==> config.mk <==
export PLATFORM = ihp-sg13g2
export DESIGN_NAME = adder_sequencer_flat
export DESIGN_NICKNAME = d
export VERILOG_FILES = /design/src/rtl/adder_sequencer_if.sv /design/src/rtl/adder_sequencer.sv /design/src/flat_wrapper.sv
export SDC_FILE = /design/constraint.sdc
export NUM_CORES = 1
export LEC_CHECK = 0
export BUFFER_PORTS_ARGS = -buffer_cell sg13g2_buf_2
export CAP_MARGIN = 10
export CORE_UTILIZATION = 41
export CTS_CLUSTER_SIZE = 7
export DETAILED_ROUTE_END_ITERATION = 6
export GPL_TIMING_DRIVEN = 0
export HOLD_SLACK_MARGIN = 0.06
export PLACE_DENSITY = 0.69
export SYNTH_ARGS = -nofsm -noshare
export SYNTH_HDL_FRONTEND = slang
export SYNTH_SLANG_ARGS = --single-unit
==> constraint.sdc <==
create_clock -name clk -period 2.74 [get_ports clk]
set_input_delay 0.274 -clock clk [delete_from_list [all_inputs] [get_ports clk]]
set_output_delay 0.274 -clock clk [all_outputs]
set_load 0.01 [all_outputs]
==> src/rtl/adder_sequencer_if.sv <==
// Byte-operand stream between a byte source (master) and adder_sequencer (slave).
interface adder_sequencer_if;
  logic       op_valid;
  logic [7:0] op_data;
  logic       op_ready;

  modport master (output op_valid, output op_data, input op_ready);
  modport slave  (input op_valid, input op_data, output op_ready);
endinterface

==> src/rtl/adder_sequencer.sv <==
// Drives an external 8+16-bit combinational Adder to accumulate a run of byte
// operands, registering each result and flagging any unsigned wrap in the run.
module adder_sequencer #(
  parameter int COUNT_W = 8
) (
  input  logic               clk,
  input  logic               reset_n,
  input  logic               start,
  input  logic [COUNT_W-1:0] length,
  input  logic [15:0]        init_value,
  adder_sequencer_if.slave   op_if,
  output logic [7:0]         adder_operand,
  output logic [15:0]        adder_current,
  input  logic [15:0]        adder_result,
  output logic               busy,
  output logic               done,
  output logic [15:0]        sum,
  output logic               wrap,
  output logic [COUNT_W-1:0] op_count
);

  typedef enum logic [1:0] {
    IDLE  = 2'd0,
    ACCUM = 2'd1,
    DONE  = 2'd2
  } state_t;

  state_t             state_q, state_d;
  logic [15:0]        sum_q, sum_d;
  logic               wrap_q, wrap_d;
  logic [COUNT_W-1:0] op_count_q, op_count_d;
  logic [COUNT_W-1:0] remaining_q, remaining_d;
  logic               op_ready_q, op_ready_d;
  logic               busy_q, busy_d;
  logic               done_q, done_d;
  logic               handshake;

  assign handshake = op_if.op_valid & op_ready_q;

  always_comb begin
    state_d     = state_q;
    sum_d       = sum_q;
    wrap_d      = wrap_q;
    op_count_d  = op_count_q;
    remaining_d = remaining_q;
    op_ready_d  = op_ready_q;
    busy_d      = busy_q;
    done_d      = 1'b0;

    case (state_q)
      IDLE: begin
        if (start) begin
          sum_d       = init_value;
          remaining_d = length;
          op_count_d  = '0;
          wrap_d      = 1'b0;
          busy_d      = 1'b1;
          if (length != '0) begin
            state_d    = ACCUM;
            op_ready_d = 1'b1;
          end else begin
            state_d = DONE;
            done_d  = 1'b1;
          end
        end
      end

      ACCUM: begin
        if (handshake) begin
          sum_d       = adder_result;
          op_count_d  = op_count_q + COUNT_W'(1);
          remaining_d = remaining_q - COUNT_W'(1);
          // The addend is at most 0xFF, so a smaller result means the add wrapped.
          wrap_d      = wrap_q | (adder_result < sum_q);
          if (remaining_q == COUNT_W'(1)) begin
            state_d    = DONE;
            op_ready_d = 1'b0;
            done_d     = 1'b1;
          end
        end
      end

      DONE: begin
        state_d = IDLE;
        busy_d  = 1'b0;
      end

      default: begin
        state_d    = IDLE;
        op_ready_d = 1'b0;
        busy_d     = 1'b0;
      end
    endcase
  end

  always_ff @(posedge clk or negedge reset_n) begin
    if (!reset_n) begin
      state_q     <= IDLE;
      sum_q       <= '0;
      wrap_q      <= 1'b0;
      op_count_q  <= '0;
      remaining_q <= '0;
      op_ready_q  <= 1'b0;
      busy_q      <= 1'b0;
      done_q      <= 1'b0;
    end else begin
      state_q     <= state_d;
      sum_q       <= sum_d;
      wrap_q      <= wrap_d;
      op_count_q  <= op_count_d;
      remaining_q <= remaining_d;
      op_ready_q  <= op_ready_d;
      busy_q      <= busy_d;
      done_q      <= done_d;
    end
  end

  assign op_if.op_ready = op_ready_q;
  assign adder_operand  = op_if.op_data;
  assign adder_current  = sum_q;
  assign busy           = busy_q;
  assign done           = done_q;
  assign sum            = sum_q;
  assign wrap           = wrap_q;
  assign op_count       = op_count_q;

endmodule
==> src/flat_wrapper.sv <==
// flat-port wrapper written by rule: the top's interface ports become plain ports
module adder_sequencer_flat 
#(
  parameter int COUNT_W = 8
)
  (clk, reset_n, start, length, init_value, adder_operand, adder_current, adder_result, busy, done, sum, wrap, op_count, op_if_op_valid, op_if_op_data, op_if_op_ready);
  adder_sequencer_if op_if_i ();
  input  logic clk;
  input  logic reset_n;
  input  logic start;
  input  logic [COUNT_W-1:0] length;
  input  logic [15:0] init_value;
  output logic [7:0] adder_operand;
  output logic [15:0] adder_current;
  input  logic [15:0] adder_result;
  output logic busy;
  output logic done;
  output logic [15:0] sum;
  output logic wrap;
  output logic [COUNT_W-1:0] op_count;
  input wire logic [$bits(op_if_i.op_valid)-1:0] op_if_op_valid;
  input wire logic [$bits(op_if_i.op_data)-1:0] op_if_op_data;
  output wire logic [$bits(op_if_i.op_ready)-1:0] op_if_op_ready;
  assign op_if_i.op_valid = op_if_op_valid;
  assign op_if_i.op_data = op_if_op_data;
  assign op_if_op_ready = op_if_i.op_ready;
  adder_sequencer #(.COUNT_W(COUNT_W)) u_core (.clk(clk), .reset_n(reset_n), .start(start), .length(length), .init_value(init_value), .op_if(op_if_i), .adder_operand(adder_operand), .adder_current(adder_current), .adder_result(adder_result), .busy(busy), .done(done), .sum(sum), .wrap(wrap), .op_count(op_count));
endmodule
==> ihp-sg13g2_excerpts/config.mk <==
# Excerpt of ihp-sg13g2/config.mk
# A value set with ?= is a default, which the design's own settings replace.
export DONT_USE_CELLS += \
sg13g2_lgcp_1 \
sg13g2_sighold \
sg13g2_slgcp_1 \
sg13g2_dfrbp_2
export CORE_MARGIN ?= 17.5
export PLACE_DENSITY ?= 0.65
export MIN_ROUTING_LAYER    ?= Metal2
export MAX_ROUTING_LAYER    ?= Metal5
==> ihp-sg13g2_excerpts/tech.lef <==
# Excerpt of ihp-sg13g2/lef/sg13g2_tech.lef
LAYER Metal2
  TYPE ROUTING ;
  DIRECTION VERTICAL ;
  PITCH 0.48 ;
  WIDTH 0.20 ;
END Metal2
LAYER Metal3
  TYPE ROUTING ;
  DIRECTION HORIZONTAL ;
  PITCH 0.42 ;
  WIDTH 0.20 ;
END Metal3
LAYER Metal4
  TYPE ROUTING ;
  DIRECTION VERTICAL ;
  PITCH 0.48 ;
  WIDTH 0.20 ;
END Metal4
LAYER Metal5
  TYPE ROUTING ;
  DIRECTION HORIZONTAL ;
  PITCH 0.42 ;
  WIDTH 0.20 ;
END Metal5
# Excerpt of ihp-sg13g2/lef/sg13g2_stdcell.lef
SITE CoreSite
  CLASS CORE ;
  SIZE 0.48 BY 3.78 ;
END CoreSite
==> ihp-sg13g2_excerpts/setRC.tcl <==
# Excerpt of ihp-sg13g2/setRC.tcl
# kohm/um and pF/um, for estimates until the routed wires are extracted.
set_layer_rc -layer Metal2 -resistance 2.53519E-03 -capacitance 1.69121E-04
set_layer_rc -layer Metal3 -resistance 1.54329E-03 -capacitance 1.82832E-04
set_layer_rc -layer Metal4 -resistance 6.31424E-04 -capacitance 1.66454E-04
set_layer_rc -layer Metal5 -resistance 6.84051E-04 -capacitance 8.57431E-05
set_wire_rc -signal -resistance 2.07259E-03 -capacitance 1.73072E-04
set_wire_rc -clock -resistance 2.48603E-03 -capacitance 1.44812E-04
==> ihp-sg13g2_excerpts/cells.lib <==
/* Parts of the Liberty data used for synthesis and timing (excerpt, values as in the source).
   Cells: for some kinds of gate, the type with the most total area after synthesis of run 1. Some
   cells of the worst setup path after layout of run 1 are included. Delay tables are given for some
   arcs of that path. Further tables are examples, with their first few index points only. Other
   cells, attributes and tables are omitted. */
/* ihp-sg13g2/lib/sg13g2_stdcell_typ_1p20V_25C.lib */
library (sg13g2_stdcell_typ_1p20V_25C) {
  delay_model : table_lookup;
  capacitive_load_unit (1,pf);
  leakage_power_unit : "1pW";
  time_unit : "1ns";
  voltage_unit : "1V";
  input_threshold_pct_fall : 50;
  input_threshold_pct_rise : 50;
  nom_temperature : 25;
  nom_voltage : 1.2;
  output_threshold_pct_fall : 50;
  output_threshold_pct_rise : 50;
  slew_lower_threshold_pct_fall : 20;
  slew_lower_threshold_pct_rise : 20;
  slew_upper_threshold_pct_fall : 80;
  slew_upper_threshold_pct_rise : 80;
  operating_conditions (sg13g2_stdcell_typ_1p20V_25C) {
    process : 1;
    temperature : 25;
    voltage : 1.2;
  }
  power_lut_template (POWER_7x7ds1) {
    variable_1 : input_transition_time;
    variable_2 : total_output_net_capacitance;
  }
  lu_table_template (TIMING_DELAY_7x7ds1) {
    variable_1 : input_net_transition;
    variable_2 : total_output_net_capacitance;
  }
  power_lut_template (passive_POWER_7x1ds1) {
    variable_1 : input_transition_time;
  }
  cell (sg13g2_buf_1) {
    area : 7.2576;
    cell_leakage_power : 110.317;
    pin (X) {
      direction : "output";
      function : "A";
      max_capacitance : 0.3;
    }
    pin (A) {
      direction : "input";
      capacitance : 0.00226339;
    }
  }
  cell (sg13g2_buf_8) {
    area : 23.5872;
    pin (X) {
      direction : "output";
      function : "A";
      max_capacitance : 2.4;
      timing () {
        related_pin : "A";
        timing_sense : positive_unate;
        timing_type : combinational;
        cell_rise (TIMING_DELAY_7x7ds1) {
          index_1 ("0.0186, 0.0966, 0.174, 0.3294, 0.6408, 1.263, 2.5074");
          index_2 ("0.001, 0.1872, 0.312, 0.5184, 0.864, 1.44, 2.4");
          values ( \
            "0.0558704, 0.128711, 0.172578, 0.244419, 0.365035, 0.565099, 0.898737", \
            "0.0936785, 0.167695, 0.211413, 0.283443, 0.403843, 0.604508, 0.938082", \
            "0.118276, 0.194256, 0.23788, 0.309986, 0.430223, 0.630608, 0.964049", \
            "0.153844, 0.234287, 0.277558, 0.348997, 0.468887, 0.668695, 1.00243", \
            "0.202884, 0.292883, 0.335451, 0.406911, 0.526009, 0.725633, 1.05896", \
            "0.269509, 0.377137, 0.419155, 0.489546, 0.608051, 0.806617, 1.13888", \
            "0.359444, 0.487487, 0.536873, 0.606497, 0.725066, 0.923544, 1.25452" \
          );
        }
      }
    }
    pin (A) {
      direction : "input";
      capacitance : 0.00856578;
    }
  }
  cell (sg13g2_dfrbpq_1) {
    area : 48.9888;
    cell_leakage_power : 510.516;
    pin (Q) {
      direction : "output";
      function : "IQ";
      max_capacitance : 0.3;
    }
    pin (CLK) {
      direction : "input";
      capacitance : 0.00276968;
      internal_power () {
        rise_power (passive_POWER_7x1ds1) {
          index_1 ("0.0186, 0.0966, 0.174");
          values ( \
            "0.0110468, 0.0106605, 0.0106869" \
          );
        }
      }
    }
    pin (D) {
      direction : "input";
      capacitance : 0.00141962;
    }
    pin (RESET_B) {
      direction : "input";
      capacitance : 0.00508666;
    }
    ff (IQ,IQN) {
      clear : "RESET_B'";
      clocked_on : "CLK";
      next_state : "D";
    }
  }
  cell (sg13g2_mux2_1) {
    area : 18.144;
    cell_leakage_power : 246.339;
    pin (X) {
      direction : "output";
      function : "(!S*A0)+(S*A1)";
      max_capacitance : 0.3;
      internal_power () {
        related_pin : "S";
        rise_power (POWER_7x7ds1) {
          index_1 ("0.0186, 0.0966");
          index_2 ("0.001, 0.0234");
          values ( \
            "0.00907677, 0.00945737", \
            "0.00898543, 0.00934673" \
          );
        }
      }
    }
    pin (A0) {
      direction : "input";
      capacitance : 0.00278055;
    }
    pin (A1) {
      direction : "input";
      capacitance : 0.00288461;
    }
    pin (S) {
      direction : "input";
      capacitance : 0.00505031;
    }
  }
  cell (sg13g2_nand3_1) {
    area : 9.072;
    pin (Y) {
      direction : "output";
      function : "!(A*B*C)";
      max_capacitance : 0.3;
      timing () {
        related_pin : "C";
        timing_sense : negative_unate;
        timing_type : combinational;
        cell_fall (TIMING_DELAY_7x7ds1) {
          index_1 ("0.0186, 0.0966, 0.174, 0.3294, 0.6408, 1.263, 2.5074");
          index_2 ("0.001, 0.0234, 0.039, 0.0648, 0.108, 0.18, 0.3");
          values ( \
            "0.0571511, 0.192513, 0.285443, 0.439264, 0.696317, 1.12471, 1.839", \
            "0.0828929, 0.223763, 0.317191, 0.471129, 0.728545, 1.15743, 1.87152", \
            "0.099889, 0.250183, 0.344842, 0.499122, 0.756678, 1.18554, 1.8998", \
            "0.123249, 0.295429, 0.395541, 0.55316, 0.811579, 1.24064, 1.95658", \
            "0.153729, 0.37037, 0.482429, 0.65214, 0.919915, 1.35218, 2.06685", \
            "0.191117, 0.4857, 0.621321, 0.817591, 1.11162, 1.56554, 2.29138", \
            "0.248953, 0.650458, 0.832689, 1.07665, 1.42319, 1.93123, 2.70611" \
          );
        }
      }
    }
    pin (A) {
      direction : "input";
      capacitance : 0.00287977;
    }
    pin (B) {
      direction : "input";
      capacitance : 0.00300949;
    }
    pin (C) {
      direction : "input";
      capacitance : 0.00297917;
    }
  }
  cell (sg13g2_nor2b_2) {
    area : 12.7008;
    pin (Y) {
      direction : "output";
      function : "!(A+!B_N)";
      max_capacitance : 0.6;
      timing () {
        related_pin : "B_N";
        timing_sense : positive_unate;
        timing_type : combinational;
        cell_rise (TIMING_DELAY_7x7ds1) {
          index_1 ("0.0186, 0.0966, 0.174, 0.3294, 0.6408, 1.263, 2.5074");
          index_2 ("0.001, 0.0468, 0.078, 0.1296, 0.216, 0.36, 0.6");
          values ( \
            "0.0785573, 0.213982, 0.30378, 0.452294, 0.700361, 1.11411, 1.80351", \
            "0.116584, 0.252127, 0.34221, 0.490906, 0.739416, 1.15316, 1.84362", \
            "0.14183, 0.278166, 0.368214, 0.51686, 0.765546, 1.17908, 1.86885", \
            "0.178896, 0.316831, 0.406917, 0.555457, 0.803968, 1.21797, 1.90772", \
            "0.230183, 0.372619, 0.462722, 0.611102, 0.859727, 1.27363, 1.96328", \
            "0.299348, 0.451771, 0.541562, 0.690273, 0.938432, 1.35275, 2.04218", \
            "0.39223, 0.563752, 0.653312, 0.801278, 1.05065, 1.46385, 2.15312" \
          );
        }
      }
    }
    pin (A) {
      direction : "input";
      capacitance : 0.00567165;
    }
    pin (B_N) {
      direction : "input";
      capacitance : 0.00268047;
    }
  }
  cell (sg13g2_o21ai_1) {
    area : 9.072;
    cell_leakage_power : 126.64;
    pin (Y) {
      direction : "output";
      function : "!((A1+A2)*B1)";
      max_capacitance : 0.3;
    }
    pin (A1) {
      direction : "input";
      capacitance : 0.00337155;
    }
    pin (A2) {
      direction : "input";
      capacitance : 0.0033406;
    }
    pin (B1) {
      direction : "input";
      capacitance : 0.00320963;
    }
  }
}
Cells and area after synthesis of run 1, for the excerpt's cell types
Cells by type: dfrbpq_1 (number 38, area of all instances 1861.6 sq um); mux2_1 (number 24, area of all instances 435.5 sq um); o21ai_1 (number 33, area of all instances 299.4 sq um); buf_1 (number 27, area of all instances 196.0 sq um); buf_8 (number 2, area of all instances 47.2 sq um); nand3_1 (number 4, area of all instances 36.3 sq um); nor2b_2 (number 1, area of all instances 12.7 sq um); other types (23) (number 135, area of all instances 1220.7 sq um); all cells (number 264, area of all instances 4109.2 sq um).

Slew, load and delay along the final worst setup path of run 1
With extracted wires. A load is pins plus wire; the timer also models wire resistance, so a delay can differ from the table's value at that load.

Path kind: reg-to-reg. Clock arrival at the launching flip-flop: 0.2206 ns.

Arc by arc: dfrbpq_1 (timing arc CLK->Q, edge in and out rise->rise, input wire delay 0.0000 ns, input transition 0.0393 ns, fanout 7, load 0.0271 pF, cell delay 0.2418 ns); nor2b_2 (timing arc B_N->Y, edge in and out rise->rise, input wire delay 0.0002 ns, input transition 0.1158 ns, fanout 7, load 0.0320 pF, cell delay 0.2145 ns); nand3_1 (timing arc C->Y, edge in and out rise->fall, input wire delay 0.0003 ns, input transition 0.1517 ns, fanout 5, load 0.0316 pF, cell delay 0.2917 ns); nand2_2 (timing arc B->Y, edge in and out fall->rise, input wire delay 0.0001 ns, input transition 0.2768 ns, fanout 8, load 0.0579 pF, cell delay 0.2237 ns); buf_8 (timing arc A->X, edge in and out rise->rise, input wire delay 0.0015 ns, input transition 0.1740 ns, fanout 3, load 0.0159 pF, cell delay 0.1244 ns); buf_1 (timing arc A->X, edge in and out rise->rise, input wire delay 0.0001 ns, input transition 0.0289 ns, fanout 8, load 0.0625 pF, cell delay 0.2281 ns); mux2_1 (timing arc S->X, edge in and out rise->fall, input wire delay 0.0004 ns, input transition 0.2586 ns, fanout 1, load 0.0069 pF, cell delay 0.2273 ns).

Data arrival time: 1.7747 ns. Data required time: 2.8450 ns. Setup slack: 1.0703 ns.

==> results of run 1 <==
-- cells in the mapped netlist (4+ instances only) --
cell	count	area, µm²
a21oi_1	8	72.58
a22oi_1	10	108.5
buf_1	27	196.0
dfrbpq_1	38	1862
inv_1	18	97.98
mux2_1	24	435.5
nand2_1	26	188.7
nand2b_1	16	145.2
nand3_1	4	36.29
nand4_1	5	54.43
nor2_1	12	87.09
nor2b_1	6	54.43
nor3_1	7	63.50
nor4_1	4	43.55
o21ai_1	33	299.4
-- cells by family (layout without fill, tap and decap cells) --
kind of cell / count (synthesis) / in the layout / synth area share [%]
AO/OA/AOI/OAI: 54 / 54 / 12.71
XOR/XNOR: 6 / 6 / 2.119
buffers and inverters: 49 / 168 / 8.743
AND/OR/NAND/NOR: 91 / 91 / 19.56
multiplexers: 26 / 26 / 11.57
flip-flops: 38 / 38 / 45.30
-- power breakdown --
group	switching [mW]	total (mW)	internal, mW
sequential	0.142	1.21	1.07
combinational	0.502	1.05	0.544
clock	0.128	0.251	0.123
total	0.772	2.50	1.73
-- per-stage QoR --
step | power (mW) | utilization [%] | hold slack (ns) | worst slack, ns | cells
2_1_floorplan | 1.859 | - | 0.2729 | 1.601 | 264
3_3_place_gp | 2.217 | 50.67 | 0.2817 | 1.368 | 359
3_5_place_dp | 2.272 | 51.63 | 0.2855 | 1.092 | 372
4_1_cts | 2.526 | 53.07 | 0.2506 | 1.083 | 383
5_1_grt | 2.670 | 53.07 | 0.2456 | 0.9472 | 383
6_report | 2.505 | 53.07 | 0.2619 | 1.070 | 383
-- state kept, by name, summed over array words and instances (netlist names) --
signal                 count
u_core.done                1
u_core.op_count            8
u_core.op_if.op_ready      1
u_core.wrap                1
u_core.state_q             2
u_core.busy                1
u_core.adder_current      16
u_core.remaining_q         8
-- routing by layer --
layer	vias up	GRT usage [%]
Metal1	1152	-
Metal2	953	16.96
Metal3	29	11.86
Metal4	0	0
Metal5	-	0
-- how the worst min path moves through the flow --
stage	startpoint	cells after the start	to	slack, ns
4_1_cts	length[1]	3	u_core.remaining_q[1]$_DFFE_PN0P_	0.25
2_1_floorplan	u_core.remaining_q[7]$_DFFE_PN0P_	2	u_core.remaining_q[7]$_DFFE_PN0P_	0.27
6_report	length[2]	3	u_core.remaining_q[2]$_DFFE_PN0P_	0.26
3_3_place_gp	u_core.busy$_DFFE_PN0P_	2	u_core.busy$_DFFE_PN0P_	0.28
3_5_place_dp	u_core.busy$_DFFE_PN0P_	2	u_core.busy$_DFFE_PN0P_	0.29
5_1_grt	length[2]	3	u_core.remaining_q[2]$_DFFE_PN0P_	0.25
-- worst register-to-register path, stage by stage (launching register included) --
cell	delay (ns)
dfrbpq_1	0.24
nor2b_2	0.21
nand3_1	0.29
nand2_2	0.22
buf_8	0.13
buf_1	0.23
mux2_1	0.23
-- cell type report --
cell class | count | area share [%]
multi-input combinational | 177 | 36.27
sequential | 38 | 35.75
timing repair buffer | 108 | 18.36
buffer | 31 | 5.017
clock buffer | 9 | 2.509
inverter | 18 | 1.882
clock inverter | 2 | 0.2091
==> impl_metrics.env, run 1 <==
export IMPL_powerDensity_nw_per_um2=481.0
export IMPL_die_area_um2=18260
export IMPL_layout_drive_gt1_share_pct=30.03
export IMPL_dr_wl_metal4_um=87
export IMPL_clk_pin_slew_ns=0.04
export IMPL_slew_headroom_pct=88.96
export IMPL_cts_root_buf="buf_4"
export IMPL_layout_min_cycle_time_ns=1.670
export IMPL_track_usage_pct=7.070
export IMPL_dr_wl_metal3_mm=4.467
export IMPL_max_slew_worst_pin_slew_ns=0.2768
export IMPL_htree_num_levels=3
export IMPL_ys_seq_elements=38
export IMPL_viasPerCell=5.572
export IMPL_setup_viol=0
export IMPL_area_delta_synth_final_pct=26.71
export IMPL_n_antenna_cell=0
export IMPL_initial_utilization_pct=41.88
export IMPL_pin_count=104
export IMPL_cp_top_family="simple AND/OR/NAND/NOR gates"
export IMPL_leakagePower_nw=314.4
export IMPL_syn_nets=316
export IMPL_cts_sinks=38
export IMPL_place_congestion=0.5219
export IMPL_layout_nets=435
export IMPL_cp_required_ns=2.84
export IMPL_overflow=0
export IMPL_n_fill_cell=588
export IMPL_grt_max_degree=9
export IMPL_core_area_um2=9812
export IMPL_grt_pass1_wl_mm=14.45
export IMPL_worstReg2RegStart="u_core.state_q[0]$_DFFE_PN0P_"
export IMPL_place_area_um2=5066
export IMPL_critical_path_max_fanout=8
export IMPL_metal2_length_mm=4.827
export IMPL_max_freq_mhz=598.9
export IMPL_path_cells="nor2b_2 -> nand3_1 -> nand2_2 -> buf_8 -> buf_1 -> mux2_1"
export IMPL_synth_distinct_cells=30
export IMPL_highest_layer="Metal4"
export IMPL_drv_fanout=0
export IMPL_drtAntennaViolNets=0
export IMPL_avgSynthCellArea_um2=15.57
export IMPL_hold_class="in2reg"
export IMPL_final_common_cell="buf_2"
export IMPL_netlist_area_um2=4110
export IMPL_tritoncts="done"
export IMPL_place_hpwl_mm=7.698
export IMPL_peakVddDrop_v=0.004785
export IMPL_finalSetupTns_ns=0
export IMPL_synth_top_flop_cell="dfrbpq_1"
export IMPL_path_class="reg2reg"
export IMPL_finalCritPeriodShare_pct=60.94
export IMPL_remaining_drc_errors=0
export IMPL_slew_violations=0
export IMPL_critPathLaunchType="register"
export IMPL_final_hold_viol_count=0
export IMPL_endpoint_kind="register"
export IMPL_num_rows=26
export IMPL_worst_path_buf_inv=2
export IMPL_final_cell_mix="buf_2, buf_1, dfrbpq_1"
export IMPL_rsz0062_at_grt="no"
export IMPL_r2r_end="u_core.adder_current[8]$_DFFE_PN0P_"
export IMPL_regToRegSetupSlack_ns=1.07
export IMPL_grt_pass1_vias=2264
export IMPL_cpMaxStageDelayCell="nand3_1"
export IMPL_wl_per_cell_um=24.50
export IMPL_dr_pass1_iters=4
export IMPL_ys_seq_area_share_pct=45.30
export IMPL_cp_startpoint="u_core.state_q[0]$_DFFE_PN0P_"
export IMPL_route_vias_total=2134
export IMPL_clock_latency_ns=0.23
export IMPL_cts_buffer_depth=2
export IMPL_antenna_found_initial=0
export IMPL_crit_end="u_core.adder_current[8]$_DFFE_PN0P_"
export IMPL_fin_area_um2=5207
export IMPL_slowest_delay_ns=0.29
export IMPL_cts_buffers=9
export IMPL_seqCellArea_um2=1862
export IMPL_multi_input_area_um2=1889
export IMPL_portBuffers=95
export IMPL_cap_violations=0
export IMPL_yosysWarningCount=1
export IMPL_cts_setup_buffers=0
export IMPL_r2r_cells=6
export IMPL_skew_ns=0.006129
export IMPL_wl_mm=9.382
export IMPL_ctsResizeCount=0
export IMPL_status="complete, no violations"
export IMPL_holdBufCountCts=0
export IMPL_drtIter0Drc=134
export IMPL_dieWidth_um=135.1
export IMPL_die_y_um=135.1
export IMPL_arrival_ns=1.77
export IMPL_path_depth=6
export IMPL_postSynthCellCount=264
export IMPL_taps=0
(Power assumes the default switching activity.)
==> run 2, diff against run 1 <==
--- a/config.mk
+++ b/config.mk
@@ -5,6 +5,7 @@
 export SDC_FILE = /design/constraint.sdc
 export NUM_CORES = 1
 export LEC_CHECK = 0
+export ABC_AREA = 1
 export BUFFER_PORTS_ARGS = -buffer_cell sg13g2_buf_2
 export CAP_MARGIN = 10
 export CORE_UTILIZATION = 41
@@ -12,7 +13,7 @@
 export DETAILED_ROUTE_END_ITERATION = 6
 export GPL_TIMING_DRIVEN = 0
 export HOLD_SLACK_MARGIN = 0.06
-export PLACE_DENSITY = 0.69
+export PLACE_DENSITY = 0.72
 export SYNTH_ARGS = -nofsm -noshare
 export SYNTH_HDL_FRONTEND = slang
 export SYNTH_SLANG_ARGS = --single-unit
==> constraint.sdc (replaced) <==
create_clock -name clk -period 1.4 [get_ports clk]
set_input_delay 0.14 -clock clk [delete_from_list [all_inputs] [get_ports clk]]
set_output_delay 0.14 -clock clk [all_outputs]
set_load 0.01 [all_outputs]
==> impl_metrics.env, run 2 <==
export IMPL_peakVddDrop_v=0.009876
export IMPL_grt_max_degree=9
export IMPL_initial_utilization_pct=41.88
export IMPL_largest_register_ffs=16
export IMPL_hold_class="in2reg"
export IMPL_path_class="reg2reg"
export IMPL_slew_headroom_pct=90.54
export IMPL_drtIter0Drc=138
export IMPL_fin_util_pct=53.88
export IMPL_path_cells="inv_2 -> nor2_2 -> inv_2 -> nor2_2 -> buf_8 -> nor2_2 -> buf_2 -> buf_4 -> buf_4 -> buf_2 -> o21ai_1"
export IMPL_layout_min_cycle_time_ns=1.288
export IMPL_max_slew_worst_pin_slew_ns=0.2372
export IMPL_worst_path_buf_inv=7
export IMPL_clock_latency_ns=0.23
export IMPL_yosysTopAreaCell="dfrbpq_1"
export IMPL_slowest_delay_ns=0.20
export IMPL_n_antenna_cell=0
export IMPL_postSynthCellCount=318
export IMPL_holdBufCountCts=0
export IMPL_cap_violations=0
export IMPL_n_fill_cell=612
export IMPL_place_area_um2=5068
export IMPL_route_vias_total=2391
export IMPL_power_mw=4.747
export IMPL_critical_path_max_fanout=8
export IMPL_endpoint_kind="register"
export IMPL_cp_common_cell="nor2_2"
export IMPL_final_cell_mix="buf_2, nand2_1, o21ai_1"
export IMPL_fin_cells=442
export IMPL_synth_distinct_cells=21
export IMPL_place_hpwl_mm=8.118
export IMPL_ys_seq_area_share_pct=45.52
export IMPL_cp_top_family="buffers and inverters"
export IMPL_dr_wl_metal3_mm=4.412
export IMPL_avgSynthCellArea_um2=12.86
export IMPL_cts_root_buf="buf_4"
export IMPL_max_freq_mhz=776.4
export IMPL_layout_drive_gt1_share_pct=27.60
export IMPL_viasPerCell=5.410
export IMPL_clk_pin_slew_ns=0.04
export IMPL_synth_top_flop_cell="dfrbpq_1"
export IMPL_slew_violations=0
export IMPL_metal2_length_mm=5.462
export IMPL_leakagePower_nw=303.3
export IMPL_portBuffers=95
export IMPL_final_hold_viol_count=0
export IMPL_layout_nets=494
export IMPL_track_usage_pct=7.957
export IMPL_drtAntennaViolNets=0
export IMPL_dr_wl_metal4_um=249
export IMPL_ys_seq_elements=38
export IMPL_critPathLaunchType="register"
export IMPL_drv_fanout=0
export IMPL_netlist_area_leader_share_pct=45.52
export IMPL_finalCritPeriodShare_pct=92.00
export IMPL_die_area_um2=18190
export IMPL_pin_count=104
export IMPL_place_congestion=0.5105
export IMPL_tritoncts="done"
export IMPL_powerDensity_nw_per_um2=902.1
export IMPL_die_y_um=134.9
export IMPL_arrival_ns=1.39
export IMPL_area_delta_synth_final_pct=28.66
export IMPL_yosys_top_cells_count="nand2_1, o21ai_1, inv_1"
export IMPL_antenna_found_initial=0
export IMPL_grt_pass1_wl_mm=15.87
export IMPL_syn_nets=370
export IMPL_dr_pass1_iters=4
export IMPL_htree_num_levels=3
export IMPL_num_rows=26
export IMPL_taps=0
export IMPL_skew_ns=0.004152
export IMPL_final_common_cell="buf_2"
export IMPL_setup_viol=0
export IMPL_dp_cells=429
export IMPL_dieWidth_um=134.9
export IMPL_cpMaxStageDelayCell="dfrbpq_1"
export IMPL_remaining_drc_errors=0
export IMPL_wl_per_cell_um=22.90
export IMPL_rsz0062_at_grt="no"
export IMPL_finalSetupTns_ns=0
export IMPL_cts_buffer_depth=2
export IMPL_core_area_um2=9765
export IMPL_yosysWarningCount=1
export IMPL_status="complete, no violations"
export IMPL_cp_required_ns=1.50
export IMPL_ys_top_cells_by_area="dfrbpq_1, o21ai_1, nand2_1"
export IMPL_synth_most_common_cell="nand2_1"
export IMPL_wl_mm=10.12
export IMPL_cts_buffers=9
export IMPL_fin_area_um2=5262
export IMPL_cts_sinks=38
export IMPL_grt_pass1_vias=2474
export IMPL_netlist_area_um2=4090
export IMPL_overflow=0
run 2: metrics by stage:
stage | setup slack, ns | hold WS (ns)
finish | 0.1119 | 0.1220
global route | 0.005691 | 0.1172
CTS | 0.03484 | 0.1117
floorplan | 0.3607 | 0.2370
global placement | 0.07208 | 0.2814
detailed placement | -0.2932 | 0.2858
run 2: repair_timing:
| item | 4_1_cts | 5_1_grt |
|---|---|---|
| endpoints found under the setup margin | 24 | 18 |
| setup buffers | 2 | 0 |
| pin swaps | 2 | 1 |
| gates resized for setup | 5 | 7 |
run 2: worst paths after layout:
kind | from | end | slack [ns] | cells past startpoint
min in group asynchronous | reset_n | u_core.op_count[7]$_DFFE_PN0P_ | 0.25 | 2
max in group asynchronous | reset_n | u_core.op_count[6]$_DFFE_PN0P_ | 0.60 | 4
hold / removal | length[2] | u_core.remaining_q[2]$_DFFE_PN0P_ | 0.12 | 3
setup / recovery | u_core.state_q[0]$_DFFE_PN0P_ | u_core.adder_current[9]$_DFFE_PN0P_ | 0.11 | 11
setup reg to reg | u_core.state_q[0]$_DFFE_PN0P_ | u_core.adder_current[9]$_DFFE_PN0P_ | 0.11 | 11
hold reg to reg | u_core.wrap$_DFFE_PN0P_ | u_core.wrap$_DFFE_PN0P_ | 0.29 | 2
run 2: worst reg2reg max path, stage delays in order, from the launching register on:
cell	delay [ns]
dfrbpq_1	0.20
inv_2	0.06
nor2_2	0.09
inv_2	0.06
nor2_2	0.09
buf_8	0.11
nor2_2	0.04
buf_2	0.09
buf_4	0.10
buf_4	0.09
buf_2	0.12
o21ai_1	0.12
run 2: logic make-up (layout without fill, tap and decap cells):
| family | after synthesis | count (layout) | synth area share [%] |
|---|---|---|---|
| AND/OR/NAND/NOR | 122 | 122 | 23.96 |
| buffers and inverters | 79 | 203 | 12.42 |
| AO/OA/AOI/OAI | 78 | 78 | 17.74 |
| flip-flops | 38 | 38 | 45.52 |
| XOR/XNOR | 1 | 1 | 0.3550 |
run 2: per-layer routing:
layer / share of wire, % / GRT usage, %
Metal2: 54 / 20.28
Metal4: 2.5 / 0
Metal5: 0 / 0
Metal3: 44 / 12.45
run 2: cell type report:
class / instances / area, µm² / share of cell area (%)
Clock buffer: 9 / 130.6 / 2.483
Multi-Input combinational cell: 201 / 1724 / 32.76
Sequential cell: 38 / 1862 / 35.38
Timing Repair Buffer: 113 / 1025 / 19.48
Inverter: 47 / 266.7 / 5.069
Clock inverter: 2 / 10.89 / 0.2069
Buffer: 32 / 243.1 / 4.621
run 2: power breakdown:
group | switching, mW | total, mW | internal [mW]
clock | 0.254 | 0.494 | 0.240
combinational | 1.12 | 1.94 | 0.825
sequential | 0.243 | 2.31 | 2.07
==> run 3, diff against run 2 <==
--- a/config.mk
+++ b/config.mk
@@ -14,6 +14,7 @@
 export GPL_TIMING_DRIVEN = 0
 export HOLD_SLACK_MARGIN = 0.06
 export PLACE_DENSITY = 0.72
+export SETUP_SLACK_MARGIN = 0.3
 export SYNTH_ARGS = -nofsm -noshare
 export SYNTH_HDL_FRONTEND = slang
 export SYNTH_SLANG_ARGS = --single-unit
==> impl_metrics.env, run 3 (synthesized netlist as in run 2, its figures left out) <==
export IMPL_cp_required_ns=1.52
export IMPL_num_rows=26
export IMPL_grt_pass1_vias=2534
export IMPL_dr_pass1_iters=4
export IMPL_hold_class="in2reg"
export IMPL_cts_sinks=38
export IMPL_critPathLaunchType="register"
export IMPL_place_congestion=0.5105
export IMPL_tritoncts="done"
export IMPL_peakVddDrop_v=0.01631
export IMPL_grt_max_degree=9
export IMPL_powerDensity_nw_per_um2=913.7
export IMPL_fin_area_um2=6115
export IMPL_final_hold_viol_count=0
export IMPL_route_vias_total=2585
export IMPL_p_sw_mw=1.880
export IMPL_leakagePower_nw=269.0
export IMPL_hp_start="length[2]"
export IMPL_slew_headroom_pct=90.15
export IMPL_die_y_um=134.9
export IMPL_viasPerCell=5.374
export IMPL_finalCritPeriodShare_pct=87.23
export IMPL_skew_ns=0.005401
export IMPL_place_area_um2=5068
export IMPL_overflow=0
export IMPL_timing_final_ws_setup_ns=0.1787
export IMPL_clk_pin_slew_ns=0.04
export IMPL_track_usage_pct=8.217
export IMPL_slew_violations=0
export IMPL_worstReg2RegStart="u_core.state_q[0]$_DFFE_PN0P_"
export IMPL_drtIter0Drc=185
export IMPL_place_hpwl_mm=8.118
export IMPL_fin_cells=481
export IMPL_cp_startpoint="u_core.state_q[0]$_DFFE_PN0P_"
export IMPL_clkPwrFrac_pct=9.0
export IMPL_endpoint_kind="register"
export IMPL_wl_mm=11.31
export IMPL_cts_buffers=9
export IMPL_area_delta_synth_final_pct=49.51
export IMPL_dp_slack_ns=-0.2932
export IMPL_drtAntennaViolNets=0
export IMPL_cts_buffer_depth=2
export IMPL_core_area_um2=9765
export IMPL_path_class="reg2reg"
export IMPL_arrival_ns=1.34
export IMPL_power_mw=5.587
export IMPL_portBuffers=95
export IMPL_switching_share_pct=33.65
export IMPL_layout_nets=533
export IMPL_initial_utilization_pct=41.88
export IMPL_cts_root_buf="buf_4"
export IMPL_remaining_drc_errors=0
export IMPL_metal2_length_mm=6.265
export IMPL_status="complete, no violations"
export IMPL_finalSetupTns_ns=0
export IMPL_antenna_found_initial=0
export IMPL_pin_count=104
export IMPL_critical_path_max_fanout=3
export IMPL_dr_wl_metal4_um=364
export IMPL_largest_register_ffs=16
export IMPL_dieWidth_um=134.9
export IMPL_r2r_cells=14
export IMPL_n_fill_cell=553
export IMPL_max_slew_worst_pin_slew_ns=0.2469
export IMPL_pwr_share_comb_pct=48.4
export IMPL_min_path_cells=3
export IMPL_layout_min_cycle_time_ns=1.221
export IMPL_clock_latency_ns=0.23
export IMPL_p_int_mw=3.706
export IMPL_htree_num_levels=3
export IMPL_share_seq_of_total_power_pct=42.6
export IMPL_cap_violations=0
export IMPL_rsz0062_at_grt="yes"
export IMPL_n_antenna_cell=0
export IMPL_grt_pass1_wl_mm=16.41
export IMPL_die_area_um2=18190
export IMPL_dp_cells=429
export IMPL_layout_drive_gt1_share_pct=39.50
export IMPL_final_common_cell="buf_2"
export IMPL_highest_layer="Metal4"
export IMPL_drv_fanout=0
export IMPL_holdBufCountCts=0
export IMPL_final_cell_mix="buf_2, buf_1, o21ai_1"
export IMPL_wl_per_cell_um=23.52
export IMPL_dr_wl_metal3_mm=4.680
export IMPL_taps=0
export IMPL_setup_viol=0
export IMPL_max_freq_mhz=818.8
run 3: per-layer routing:
| metal | vias to the layer above | GRT usage (%) |
|---|---|---|
| Metal5 | - | 0 |
| Metal4 | 0 | 0 |
| Metal3 | 63 | 12.45 |
| Metal1 | 1359 | - |
| Metal2 | 1163 | 21.48 |
run 3: path summary, 6_finish.rpt:
kind / end / slack [ns]
setup reg to reg: u_core.op_count[2]$_DFFE_PN0P_ / 0.18
hold reg to reg: u_core.busy$_DFFE_PN0P_ / 0.30
setup / recovery: u_core.op_count[2]$_DFFE_PN0P_ / 0.18
max in group asynchronous: u_core.op_count[6]$_DFFE_PN0P_ / 0.58
hold / removal: u_core.remaining_q[2]$_DFFE_PN0P_ / 0.13
min in group asynchronous: u_core.op_count[7]$_DFFE_PN0P_ / 0.23
run 3: layout make-up:
type                            count  area [µm²]  share of cell area [%]
Clock inverter                      2       10.89                  0.1780
Multi-Input combinational cell    201        1882                   30.77
Clock buffer                        9       130.6                   2.137
Sequential cell                    38        1885                   30.83
Buffer                             32       352.0                   5.757
Inverter                           47       284.9                   4.659
Timing Repair Buffer              152        1569                   25.67
run 3: what timing repair did:
| item | 4_1_cts | 5_1_grt |
|---|---|---|
| hold endpoints to repair | 0 | 0 |
| pin swaps | 8 | 27 |
| setup buffers | 15 | 26 |
| cloned | 0 | 0 |
| setup endpoints to repair | 32 | 30 |
| resized for setup | 31 | 78 |
run 3: critical path, cell delays in order, from the launching register on:
cell and delay [ns]:
dfrbpq_2 0.20, inv_4 0.03, nor2_2 0.07, inv_2 0.05, nor2_2 0.08, buf_1 0.09
buf_2 0.08, buf_1 0.07, buf_1 0.07, buf_1 0.07, buf_2 0.08, buf_2 0.07
nand2_2 0.05, nand3_1 0.04, o21ai_1 0.04
run 3: through the flow:
step / hold slack, ns / util (%)
floorplan: 0.2370 / -
global placement: 0.2814 / 50.71
global route: 0.1189 / 62.62
detailed placement: 0.2858 / 51.90
CTS: 0.1117 / 55.85
finish: 0.1303 / 62.62
run 3: power by group through the flow:
stage | Combinational, mW | Clock, mW | Sequential, mW
after floorplan | 1.06 | 0 | 2.33
after global placement | 1.80 | 0 | 2.32
after detailed placement | 1.90 | 0 | 2.33
after CTS | 2.11 | 0.512 | 2.32
after global routing | 2.96 | 0.563 | 2.43
final | 2.70 | 0.504 | 2.38
